**src/rtl/fetch_pkg.sv**
```systemverilog
// Shared defaults and entry layout for the instruction fetch queue.
// Latency: n/a (types and parameters only).
// Backpressure: n/a.
package fetch_pkg;
    localparam int PC_W_DEF   = 6;
    localparam int DATA_W_DEF = 32;
    localparam int DEPTH_DEF  = 4;

    typedef struct packed {
        logic [PC_W_DEF-1:0]   pc;
        logic [DATA_W_DEF-1:0] instr;
    } entry_t;
endpackage

```
**src/rtl/fetch_fifo.sv**
```systemverilog
// Generic synchronous FIFO with flush, occupancy count and registered head.
// Latency: a push becomes visible at the head after the next edge (no fall-through).
// Backpressure: caller must not push when full unless popping in the same cycle.
module fetch_fifo
    import fetch_pkg::*;
#(
    parameter int WIDTH = $bits(entry_t),
    parameter int DEPTH = DEPTH_DEF
) (
    input  logic                     clk,
    input  logic                     reset,
    input  logic                     push,
    input  logic                     pop,
    input  logic                     flush,
    input  logic [WIDTH-1:0]         push_dat,
    output logic [WIDTH-1:0]         head_dat,
    output logic                     full,
    output logic                     empty,
    output logic [$clog2(DEPTH):0]   count
);
    localparam int AW = $clog2(DEPTH);
    localparam int CW = AW + 1;
    localparam logic [CW-1:0] DEPTH_C = CW'(DEPTH);

    logic [WIDTH-1:0] mem [DEPTH];
    logic [AW-1:0]    wr_ptr;
    logic [AW-1:0]    rd_ptr;

    always_ff @(posedge clk or negedge reset) begin
        if (!reset) begin
            wr_ptr <= '0;
            rd_ptr <= '0;
            count  <= '0;
            for (int i = 0; i < DEPTH; i++) mem[i] <= '0;
        end else if (flush) begin
            wr_ptr <= '0;
            rd_ptr <= '0;
            count  <= '0;
        end else begin
            if (push) begin
                mem[wr_ptr] <= push_dat;
                wr_ptr      <= wr_ptr + 1'b1;
            end
            if (pop) rd_ptr <= rd_ptr + 1'b1;
            case ({push, pop})
                2'b10:   count <= count + 1'b1;
                2'b01:   count <= count - 1'b1;
                default: count <= count;
            endcase
        end
    end

    assign head_dat = mem[rd_ptr];
    assign full     = (count == DEPTH_C);
    assign empty    = (count == '0);
endmodule

```
**src/rtl/instr_fetch_queue.sv**
```systemverilog
// Fetch stage: owns the PC, reads imem combinationally, buffers {pc, instr} for the decoder.
// Latency: word fetched on edge N is presented from cycle N+1; redirect costs a 2-cycle bubble.
// Backpressure: out_ready=0 fills the buffer, then the PC holds until a pop frees a slot.
module instr_fetch_queue
    import fetch_pkg::*;
#(
    parameter int PC_W   = PC_W_DEF,
    parameter int DATA_W = DATA_W_DEF,
    parameter int DEPTH  = DEPTH_DEF
) (
    input  logic                     clk,
    input  logic                     reset,
    input  logic                     enable,
    output logic [PC_W-1:0]          imem_addr,
    input  logic [DATA_W-1:0]        imem_data,
    input  logic                     redirect_valid,
    input  logic [PC_W-1:0]          redirect_pc,
    output logic                     out_valid,
    input  logic                     out_ready,
    output logic [DATA_W-1:0]        out_instr,
    output logic [PC_W-1:0]          out_pc,
    output logic [$clog2(DEPTH):0]   count
);
    localparam int ENTRY_W = PC_W + DATA_W;

    logic [PC_W-1:0]    pc;
    logic               push;
    logic               pop;
    logic               full;
    logic               empty;
    logic [ENTRY_W-1:0] head_dat;

    // A head shown during a redirect is never considered transferred.
    assign pop  = out_valid & out_ready & ~redirect_valid;
    assign push = enable & ~redirect_valid & (~full | pop);

    always_ff @(posedge clk or negedge reset) begin
        if (!reset)              pc <= '0;
        else if (redirect_valid) pc <= redirect_pc;
        else if (push)           pc <= pc + 1'b1;
    end

    fetch_fifo #(
        .WIDTH (ENTRY_W),
        .DEPTH (DEPTH)
    ) u_fifo (
        .clk      (clk),
        .reset    (reset),
        .push     (push),
        .pop      (pop),
        .flush    (redirect_valid),
        .push_dat ({pc, imem_data}),
        .head_dat (head_dat),
        .full     (full),
        .empty    (empty),
        .count    (count)
    );

    assign imem_addr = pc;
    assign out_valid = ~empty;
    assign out_pc    = out_valid ? head_dat[ENTRY_W-1:DATA_W] : '0;
    assign out_instr = out_valid ? head_dat[DATA_W-1:0] : '0;
endmodule

```
**config.mk**
```make
export PLATFORM = ihp-sg13g2
export DESIGN_NAME = instr_fetch_queue
export DESIGN_NICKNAME = d
export VERILOG_FILES = /design/src/rtl/fetch_pkg.sv /design/src/rtl/fetch_fifo.sv /design/src/rtl/instr_fetch_queue.sv
export SDC_FILE = /design/constraint.sdc
export NUM_CORES = 1
export LEC_CHECK = 0
export BUFFER_PORTS_ARGS = -buffer_cell sg13g2_buf_4
export CORE_MARGIN = 20
export CORE_UTILIZATION = 53
export CTS_CLUSTER_DIAMETER = 120
export DETAILED_ROUTE_END_ITERATION = 8
export MAX_ROUTING_LAYER = Metal4
export PLACE_DENSITY = 0.8
export SYNTH_ARGS = -nofsm -noshare
export SYNTH_HDL_FRONTEND = slang
export SYNTH_SLANG_ARGS = --single-unit
export TNS_END_PERCENT = 50
```
**constraint.sdc**
```tcl
create_clock -name clk -period 1.4 [get_ports clk]
set_input_delay 0.42 -clock clk [delete_from_list [all_inputs] [get_ports clk]]
set_output_delay 0.42 -clock clk [all_outputs]
set_load 0.01 [all_outputs]
```
==> metrics, run 1 <==
Slew Limit Fails=0; CTS sink cnt=165; Cells after DPL=666; Routed Antenna Nets=0; Die X=203.4 µm; setup violators final=39; average wire per cell in the routed design=35.07 µm; HPWL Detailed=18.42 mm; DR WL Metal3=11.13 mm; Worst Skew=0.007514 ns; first-pass GRT wire length=40.02 mm; VDD IR-drop max=10.49 mV; LEAKAGE=680.2 nW; post-synthesis simple-gate area fraction=5.946%; Rows=42; Worst Path Required=0.98 ns; Crit Path Max Fanout=5; busiest layer in global routing=Metal2; Min Clock Period, post-route=1.643 ns; GR Util Metal4=0%; Max Root-Sink Buffers=3; Vias=4,848; I/O pins=91; Place WS=-0.05181 ns; Tot Pwr=15.77 mW; most instantiated cells after synthesis=165 x dfrbpq_1, 154 x mux2_1, 39 x and2_1, 38 x mux4_1, 19 x buf_1; drt drc=0; largest net degree at the start of global routing=17; most common cell in the netlist=dfrbpq_1; top-area cell type share of the netlist area=57.09%; fin cells=729; CP arrival=1.22 ns; HP Class=input pin to flop; die area=41,390 µm²; r2r startpoint=u_fifo.count[1]; status=finished with violations; Reg2Reg Depth=7; tap cells=0; FF-to-FF End=u_fifo.mem[92]; startpoint types=flop; Rel. slew slack=89.58%; vias in the first global route=5,447; unrepaired setup endpoints after global routing=true; measured slew at the worst slew-check pin=0.2612 ns; Power Density=886.1 nW/µm²; worst setup margin=-0.2433 ns; Final nets=769; Initial Util=54.64%; CTS clk-pin slew, worst paths=0.03 ns; DRT iter0 DRCs=221; Syn Area/Cell=27.38 µm²; failing checks=fanout limit, setup timing; die height=203.4 µm; PortBufs=90; final WL=25.57 mm; core area=25,910 µm²; number of max-cap violations=0; final hold viol count=0; Total GRT Usage=11.53%; grt total ovfl=0; Syn Nets=560; Metal3 usage=13.01%; max-fanout violation count=1; mux share of post-synthesis cell area=29.96%; filler instances=1,089; Peak Freq=608.5 MHz; 1st-pass router iterations=4; top cells by area, synth=dfrbpq_1 57%, mux2_1 20%, mux4_1 10%; min-delay src=redirect_pc[0]; Yosys top cell by area=dfrbpq_1; layout cell share with drive strength beyond 1=28.26%; fin area=17,800 µm²; CP Class=flop to output port; n_diodes=0; Clk Latency, worst-skew pair=0.37 ns; worst hold slack=0.2141 ns; endpoint class of the critical path=output port; Metal2 wire length=14.19 mm; area growth from synthesis to final layout=25.69%; WHS Endpoint=imem_addr[0]; placed cell areas=15,940 µm²; Metal4 routed WL=249 µm; Root Buffer Master=buf_8; synth unique cells=33; Post-Syn Area=14,160 µm²; mean number of vias per cell=6.650; part of the Yosys area used for sequential elements=57.09%; Compound-Gate Fraction of Synth Area=1.217%; routability cong.=0.6349; Yosys reg bits=165; part of the cycle the worst path needs=117.4%; YS warnings=1; largest family of logic cells by synthesized area=multiplexers; most common flop cell mapped by yosys=dfrbpq_1; Cells after Synth=517; XOR/XNOR share of the synthesized area=0.5126%; GR Util Metal2=21.15%; TritonCTS Buffers=49; Hold Path Depth=3; initial antenna violation count=0; Reg2Reg Setup Slack=0.11 ns; CTS tree=built; CTS H-Tree Depth=5
worst max-delay path, cell delays in order, from the launching register on:
cell and delay [ns]:
dfrbpq_2 0.25, buf_16 0.11, buf_2 0.08, mux4_1 0.22
and2_1 0.10, buf_4 0.08
metal layers:
metal	vias up	share of wire, %
Metal5	-	0
Metal4	0	0.97
Metal3	48	44
Metal2	2322	56
Metal1	2478	-
sequential cells by signal, summed over array words and instances (netlist names):
signal / flops
u_fifo.mem: 152
imem_addr: 6
u_fifo.rd_ptr: 2
u_fifo.count: 3
u_fifo.wr_ptr: 2
worst max-delay path by stage:
stage	startpoint	end	slack, ns	cells past startpoint
3_5_place_dp	out_ready	u_fifo.mem[38]	-0.05	6
3_3_place_gp	out_ready	u_fifo.mem[89]	-0.02	7
2_1_floorplan	out_ready	u_fifo.mem[131]	0.02	9
5_1_grt	u_fifo.rd_ptr[0]	out_instr[22]	-0.31	5
6_report	u_fifo.rd_ptr[0]	out_instr[29]	-0.24	5
4_1_cts	u_fifo.rd_ptr[0]	out_instr[2]	-0.28	4
cells in the final DEF, fill, tap and decap left out, types with 3 or more instances in the layout:
master,netlist,final
mux4_1,38,38
buf_2,6,18
and2_1,39,39
xor2_1,4,4
nand2b_1,4,4
mux2_1,154,154
inv_1,4,9
buf_8,8,55
nor2_1,7,7
nand3b_1,3,3
nor2b_1,6,6
nand3_1,7,7
buf_16,5,21
a21oi_1,8,8
nand2_1,8,8
a22oi_1,3,3
buf_1,19,54
buf_4,8,105
o21ai_1,3,3
dfrbpq_1,165,163
or4_1,3,3
final cells by class:
| type | instances | area (µm²) | share of cell area [%] |
|---|---|---|---|
| clock buffers | 49 | 1504 | 8.452 |
| clock inverters | 5 | 27.22 | 0.1529 |
| inverters | 4 | 21.77 | 0.1223 |
| multi-input cells | 302 | 5331 | 29.96 |
| flip-flops and latches | 165 | 8087 | 45.44 |
| repair buffers | 204 | 2825 | 15.87 |
per-stage QoR:
| step | utilization (%) | TNS, ns |
|---|---|---|
| 2_1_floorplan | - | 0 |
| 3_3_place_gp | 61.43 | -0.4081 |
| 3_5_place_dp | 61.51 | -1.903 |
| 4_1_cts | 68.33 | -9.278 |
| 5_1_grt | 68.68 | -10.76 |
| 6_report | 68.68 | -8.303 |
power breakdown:
group / switching, mW / internal, mW / total (mW)
Combinational: 0.701 / 1.45 / 2.15
Sequential: 0.496 / 8.15 / 8.65
Clock: 1.57 / 3.40 / 4.97
Total: 2.77 / 13.0 / 15.8
cell families (layout without fill, tap and decap cells):
| logic type | Yosys count | count (layout) |
|---|---|---|
| and+or+nand+nor | 88 | 88 |
| muxes | 192 | 192 |
| xor gates and xnor gates | 5 | 5 |
| AOI/OAI and AO/OA | 17 | 17 |
| DFF | 165 | 165 |
| buffers and inverters | 50 | 262 |
what timing repair did:
item / in CTS / in global routing
setup endpoints to repair: 39 / 39
setup buffers: 4 / 5
pin swaps: 4 / 12
hold buffers: 0 / 0
resized for setup: 17 / 6
No activity file was read; power rests on OpenSTA's default activity.
==> run 2: changes to the inputs <==
- ABC_AREA: unset -> 1
- PLACE_DENSITY: 0.8 -> 0.79
==> run 2 against run 1 <==
  * The run still ends with fanout limit, setup timing unresolved
  * Flip-flop and latch count is the same
  * First-iteration DRC count grew 73%
  * Critical path depth grew 2
  * Clock power is essentially flat
  * Register-to-register slack gained 0.04 ns
  * Core utilization grew 1.2 points
  * Clock skew grew 0.00069 ns
  * Largest power group unchanged
==> metrics, run 2 <==
area growth from synthesis to final layout=28.15%; Critical path origin=u_fifo.rd_ptr[0]; part of the cycle the worst path needs=116.2% (-1.2 points); core area=26,990 µm² (+4.2%); part of the Yosys area used for sequential elements=54.93% (-2.2 points); CP Class=flop to output port; measured slew at the worst slew-check pin=0.2300 ns (-0.03120 ns); average wire per cell in the routed design=25.49 µm (-27%); initial antenna violation count=0 (unchanged); max reg flops=152 (unchanged); Rows=43 (+2.4%); startpoint types=flop; die height=206.6 µm (+1.6%); Min Clock Period, post-route=1.626 ns (-0.01688 ns); Top reg by flops=u_fifo.mem; YS warnings=1 (unchanged); FF-to-FF End=u_fifo.mem[56]; Final nets=1,193 (+55%); vias in the first global route=7,118 (+31%); Routed Antenna Nets=0 (unchanged); worst setup margin=-0.2265 ns (+0.01688 ns); n_diodes=0 (unchanged); DRT iter0 DRCs=383 (+73%); Setup TNS=-7.443 ns (+0.8600 ns); TritonCTS Buffers=49 (unchanged); endpoint class of the critical path=output port; layout cell share with drive strength beyond 1=23.94% (-4.3 points); largest net degree at the start of global routing=17 (unchanged); Initial Util=54.51% (-0.13 points); r2r startpoint=u_fifo.count[0]; Crit Path Max Fanout=8 (+3); failing checks=fanout limit, setup timing; number of max-cap violations=0 (unchanged); Syn Area/Cell=15.98 µm² (-42%); most instantiated cells after synthesis=165 x dfrbpq_1, 159 x o21ai_1, 132 x nand2_1, 119 x a21oi_1, 91 x inv_1; final WL=29.39 mm (+15%); Slew Limit Fails=0 (unchanged); Max Root-Sink Buffers=3 (unchanged); commonest non-fill, non-tap cell in the layout=dfrbpq_1; PortBufs=90 (unchanged); most common cell in the netlist=dfrbpq_1; mean number of vias per cell=6.023 (-9.4%); Rel. slew slack=90.83% (+1.2 points); Worst Path Required=0.98 ns (about the same); HP Class=input pin to flop; Root Buffer Master=buf_8; first-pass GRT wire length=45.68 mm (+14%); status=finished with violations; final hold viol count=0 (unchanged); routability cong.=0.6318 (-0.49%); worst hold slack=0.2170 ns (+0.002914 ns); crit path to=out_instr[3]; leading cell types in the layout, fill and taps excluded=161 x dfrbpq_1, 159 x o21ai_1, 131 x nand2_1, 109 x buf_4, 93 x inv_1; Place WS=0.02051 ns (+0.07232 ns); Reg2Reg Depth=10 (+3); top cells by area, synth=dfrbpq_1 55%, o21ai_1 9.8%, a21oi_1 7.3%; Peak Freq=614.8 MHz (+1.0%); LEAKAGE=682.5 nW (+0.33%); grt total ovfl=0 (unchanged); CP arrival=1.21 ns (about the same); CTS tree=built; Syn Nets=964 (+72%); Power Density=996.8 nW/µm² (+13%); placed cell areas=16,610 µm² (+4.2%); max-fanout violation count=1 (unchanged); Total GRT Usage=12.78% (+1.3 points); die area=42,690 µm² (+3.2%); Worst Skew=0.008204 ns (+0.0006898 ns); CTS H-Tree Depth=5 (unchanged); drt drc=0 (unchanged); most common flop cell mapped by yosys=dfrbpq_1; fin area=18,860 µm² (+6.0%); synth unique cells=24 (-27%); Vias=6,944 (+43%); 1st-pass router iterations=5 (+1); Post-CTS Hold Fix Bufs=0 (unchanged); Reg2Reg Setup Slack=0.15 ns (+0.04 ns); CTS sink cnt=165 (unchanged); Tot Pwr=18.80 mW (+19%); HPWL Detailed=21.16 mm (+15%); CTS clk-pin slew, worst paths=0.03 ns (about the same); Die X=206.6 µm (+1.6%); top-area cell type share of the netlist area=54.93% (-2.2 points); VDD IR-drop max=11.73 mV (+12%); unrepaired setup endpoints after global routing=true; Cells after Synth=921 (+78%); Clk Latency, worst-skew pair=0.38 ns (about the same); setup violators final=38 (-2.6%); Yosys reg bits=165 (unchanged); I/O pins=91 (unchanged); filler instances=1,189 (+9.2%); Yosys top cell by area=dfrbpq_1; tap cells=0 (unchanged); Post-Syn Area=14,710 µm² (+3.9%)
==> run 2: cell count changes in the layout (fill, tap and decap cells not counted), moves of 32 or more <==
cell and change:
mux2_1 -154, nand3_1 +38, nor2_1 +36, and2_1 -39
a21oi_2 +32, nand2_1 +123, mux4_1 -38, o21ai_1 +156
inv_1 +84, a21oi_1 +79, nand2b_1 +72
==> run 2: kinds of logic (layout without fill, tap and decap cells) <==
| family | Yosys count | in the layout | synth area share, % |
|---|---|---|---|
| buffers and inverters | 160 | 392 | 10.12 |
| xor gates and xnor gates | 4 | 4 | 0.3946 |
| DFF | 165 | 165 | 54.93 |
| AOI/OAI and AO/OA | 283 | 283 | 17.53 |
| and+or+nand+nor | 309 | 309 | 17.02 |
==> run 2: worst min path at each step <==
stage | from | end | slack, ns | cells past startpoint
final | redirect_pc[3] | imem_addr[3] | 0.22 | 3
after global routing | redirect_pc[3] | imem_addr[3] | 0.19 | 3
after CTS | redirect_pc[3] | imem_addr[3] | 0.20 | 3
after detailed placement | u_fifo.mem[102] | u_fifo.mem[102] | 0.28 | 2
after global placement | u_fifo.mem[113] | u_fifo.mem[113] | 0.27 | 2
after floorplan | u_fifo.mem[101] | u_fifo.mem[101] | 0.26 | 2
==> run 2: cell type report <==
class                           instances  area (µm²)  share of cell area, %
Sequential cell                       165        8090                  42.90
Clock buffer                           49        1504                  7.977
Multi-Input combinational cell        596        5320                  28.21
Inverter                               94       533.4                  2.829
Timing Repair Buffer                  244        3382                  17.94
Clock inverter                          5       27.22                 0.1443
==> run 2: through the flow <==
stage	cells	util, %
after floorplan	921	-
after global placement	1097	61.51
after detailed placement	1097	61.51
after CTS	1152	69.00
after global routing	1153	69.85
final	1153	69.85
==> run 2: repair_timing <==
action,4_1_cts,5_1_grt
hold endpoints to repair,0,0
resized for setup,72,30
gates cloned,0,0
endpoints found under the setup margin,38,38
setup buffers,1,1
pin swaps,15,14
==> run 2: power breakdown <==
part,switching (mW),internal (mW)
Clock,1.57,3.40
Combinational,2.24,2.44
Sequential,0.576,8.57
Total,4.39,14.4
==> run 2: routing by layer <==
metal   wire, µm  vias up  track usage [%]
Metal1         -     3609                -
Metal2     16000     3196            23.31
Metal3     12670      139            14.53
Metal4       714        0                0
Metal5         0        -                -
==> run 2: worst max-delay path, stage by stage, from the launching register on <==
cell	delay [ns]
dfrbpq_2	0.20
inv_4	0.04
buf_4	0.12
buf_4	0.13
a21oi_1	0.07
o21ai_1	0.06
a21oi_2	0.11
buf_8	0.10
==> run 3: changes to the inputs <==
- GPL_ROUTABILITY_DRIVEN: unset -> 1
- PLACE_DENSITY: 0.79 -> unset
- PLACE_DENSITY_LB_ADDON: unset -> 0.25
==> run 3 against run 2 <==
  * The flow still finishes with violations (fanout limit, setup timing)
  * Core utilization up 1.8 points
  * Critical path type unchanged
  * Combinational power up 7.5%
  * Hold slack worse by 0.0023 ns
  * Non-clock buffer count up 13
  * Clock skew down 0.0033 ns
  * Clock-buffer cell count unchanged
  * Maximum frequency down 0.55%
  * Worst setup slack worse by 0.0090 ns
  * Largest cell class unchanged
  * Flip-flop and latch count unchanged
==> metrics, run 3 (synthesis results as in run 2) <==
DRT iter0 DRCs=385 (+0.52%); Pint=14.67 mW (+1.8%); n_diodes=0 (unchanged); Reg2Reg Depth=12 (+2); Top cell by count, worst path=buf_8; layout cell share with drive strength beyond 1=25.73% (+1.8 points); average wire per cell in the routed design=25.23 µm (-1.0%); largest net degree at the start of global routing=17 (unchanged); filler instances=1,179 (-0.84%); final WL=29.42 mm (about the same); setup violators final=38 (unchanged); endpoint class of the critical path=output port; die height=206.6 µm (unchanged); min-delay src=redirect_pc[3]; grt total ovfl=0 (unchanged); mean number of vias per cell=5.977 (-0.76%); NetSw=4.433 mW (+1.1%); 1st-pass router iterations=4 (-1); Power Density=988.2 nW/µm² (-0.87%); status=finished with violations; WHS Endpoint=imem_addr[3]; Root Buffer Master=buf_8; slowest cell delay on critical path=0.21 ns (about the same); max-fanout violation count=1 (unchanged); Top reg by flops=u_fifo.mem; max reg flops=152 (unchanged); leading cell types in the layout, fill and taps excluded=161 x dfrbpq_1, 159 x o21ai_1, 131 x nand2_1, 108 x buf_4, 93 x inv_1; core area=26,990 µm² (unchanged); Total GRT Usage=12.88% (+0.093 points); Rows=43 (unchanged); CTS sink cnt=165 (unchanged); part of the cycle the worst path needs=116.8% (+0.64 points); clock share of power=25.8% (-0.6 points); VDD IR-drop max=9.425 mV (-20%); DR WL Metal3=12.85 mm (+1.4%); tap cells=0 (unchanged); Min Clock Period, post-route=1.635 ns (+0.008950 ns); initial antenna violation count=0 (unchanged); vias in the first global route=7,235 (+1.6%); r2r startpoint=u_fifo.count[0]; CTS H-Tree Depth=5 (unchanged); measured slew at the worst slew-check pin=0.2510 ns (+0.02092 ns); Hold Path Depth=3 (unchanged); CTS tree=built; Metal4 routed WL=614 µm (-14%); Die X=206.6 µm (unchanged); register share of total power=47.8% (-0.9 points); LEAKAGE=661.6 nW (-3.1%); routability cong.=0.6294 (-0.38%); crit-path cells=inv_4 > buf_8 > buf_8 > buf_8 > nand2b_1 > nand3_1 > a21oi_1 > buf_4; Rel. slew slack=89.99% (-0.83 points); Clk Latency, worst-skew pair=0.37 ns (about the same); HP Class=input pin to flop; worst setup margin=-0.2354 ns (-0.008950 ns); Max Root-Sink Buffers=3 (unchanged); FF-to-FF End=u_fifo.mem[37]; Crit Path Max Fanout=8 (unchanged); I/O pins=91 (unchanged); commonest non-fill, non-tap cell in the layout=dfrbpq_1; die area=42,690 µm² (unchanged); unrepaired setup endpoints after global routing=true; slowest CP cell=dfrbpq_2; PortBufs=90 (unchanged); worst hold slack=0.2147 ns (-0.002269 ns); failing checks=fanout limit, setup timing; Final nets=1,206 (+1.1%); post-layout util=71.61% (+1.8 points); Slew Limit Fails=0 (unchanged); CP arrival=1.22 ns (about the same); HPWL Detailed=21.09 mm (-0.31%); first-pass GRT wire length=46.48 mm (+1.7%); number of max-cap violations=0 (unchanged); Vias=6,969 (+0.36%); Sw Ratio=23.21% (-0.13 points); CTS clk-pin slew, worst paths=0.03 ns (about the same); CP Class=flop to output port; Gate power share=26.4% (+1.5 points); Metal2 wire length=15.95 mm (-0.32%); Worst Path Required=0.98 ns (about the same); Routed Antenna Nets=0 (unchanged); area growth from synthesis to final layout=31.37%; TritonCTS Buffers=49 (unchanged); Reg2Reg Setup Slack=0.11 ns (-0.04 ns); Peak Freq=611.5 MHz (-0.55%); Worst Skew=0.004867 ns (-0.003337 ns); final hold viol count=0 (unchanged); Initial Util=54.51% (unchanged); drt drc=0 (unchanged); startpoint types=flop
==> run 3: cell types whose count changed in the layout (fill, tap and decap cells not counted) <==
| cell | before | now |
|---|---|---|
| a21oi_1 | 87 | 72 |
| a21oi_2 | 32 | 47 |
| buf_1 | 67 | 71 |
| buf_2 | 35 | 25 |
| buf_4 | 109 | 108 |
| buf_8 | 56 | 76 |
| inv_2 | 3 | 4 |
| inv_4 | 3 | 2 |
==> run 3: cell type report <==
type	instances	area, µm²	share of cell area [%]
Multi-Input combinational cell	596	5401	27.94
Timing Repair Buffer	257	3778	19.54
Inverter	94	529.8	2.741
Sequential cell	165	8090	41.85
Clock inverter	5	27.22	0.1408
Clock buffer	49	1504	7.781
==> run 3: repair_timing <==
action / 4_1_cts / 5_1_grt
resized for setup: 99 / 50
setup endpoints to repair: 38 / 44
setup buffers: 3 / 5
endpoints found under the hold margin: 0 / 0
pin swaps: 21 / 35
hold buffers: 0 / 0
==> run 3: how the worst max path moves through the flow <==
stage                     depth (start not counted)             start             end  slack (ns)
after floorplan                                  10    redirect_valid  u_fifo.mem[36]        0.17
after global placement                            8  u_fifo.rd_ptr[0]   out_instr[24]      0.0002
after detailed placement                         12            enable   u_fifo.mem[3]       -0.13
after CTS                                         8  u_fifo.rd_ptr[0]    out_instr[2]       -0.26
after global routing                              8  u_fifo.rd_ptr[0]   out_instr[30]       -0.31
final                                             8  u_fifo.rd_ptr[0]    out_instr[9]       -0.24
==> run 3: per-stage QoR <==
stage	setup TNS, ns	setup WS, ns	std cells	instance area, µm²	power (mW)
after global placement	0	0.0001839	1103	16680	12.95
after global routing	-10.45	-0.3097	1166	19330	19.91
after floorplan	0	0.1688	921	14710	11.21
final	-7.536	-0.2354	1166	19330	19.10
after CTS	-8.918	-0.2578	1161	18940	18.70
after detailed placement	-0.8217	-0.1314	1104	16690	13.09
==> run 3: power groups by stage <==
stage	registers (mW)	clock network [mW]	logic [mW]
3_5_place_dp	9.15	0	3.94
3_3_place_gp	9.12	0	3.82
2_1_floorplan	8.98	0	2.23
4_1_cts	9.11	4.97	4.62
5_1_grt	9.24	5.18	5.49
6_report	9.13	4.94	5.03
==> run 3: worst max-delay path: cells and delay by family, from the launching register on <==
family,cells,cell delay [ns]
buffers and inverters,5,0.42
AO/OA/AOI/OAI,1,0.10
flip-flops,1,0.21
AND/OR/NAND/NOR,2,0.11
==> run 3: per-layer routing <==
layer   vias to the layer above  track usage (%)  share of wire (%)
Metal1                     3642                -                  -
Metal3                      125            14.64                 44
Metal5                        -                -                  0
Metal4                        0          0.05259                2.1
Metal2                     3202            23.41                 54
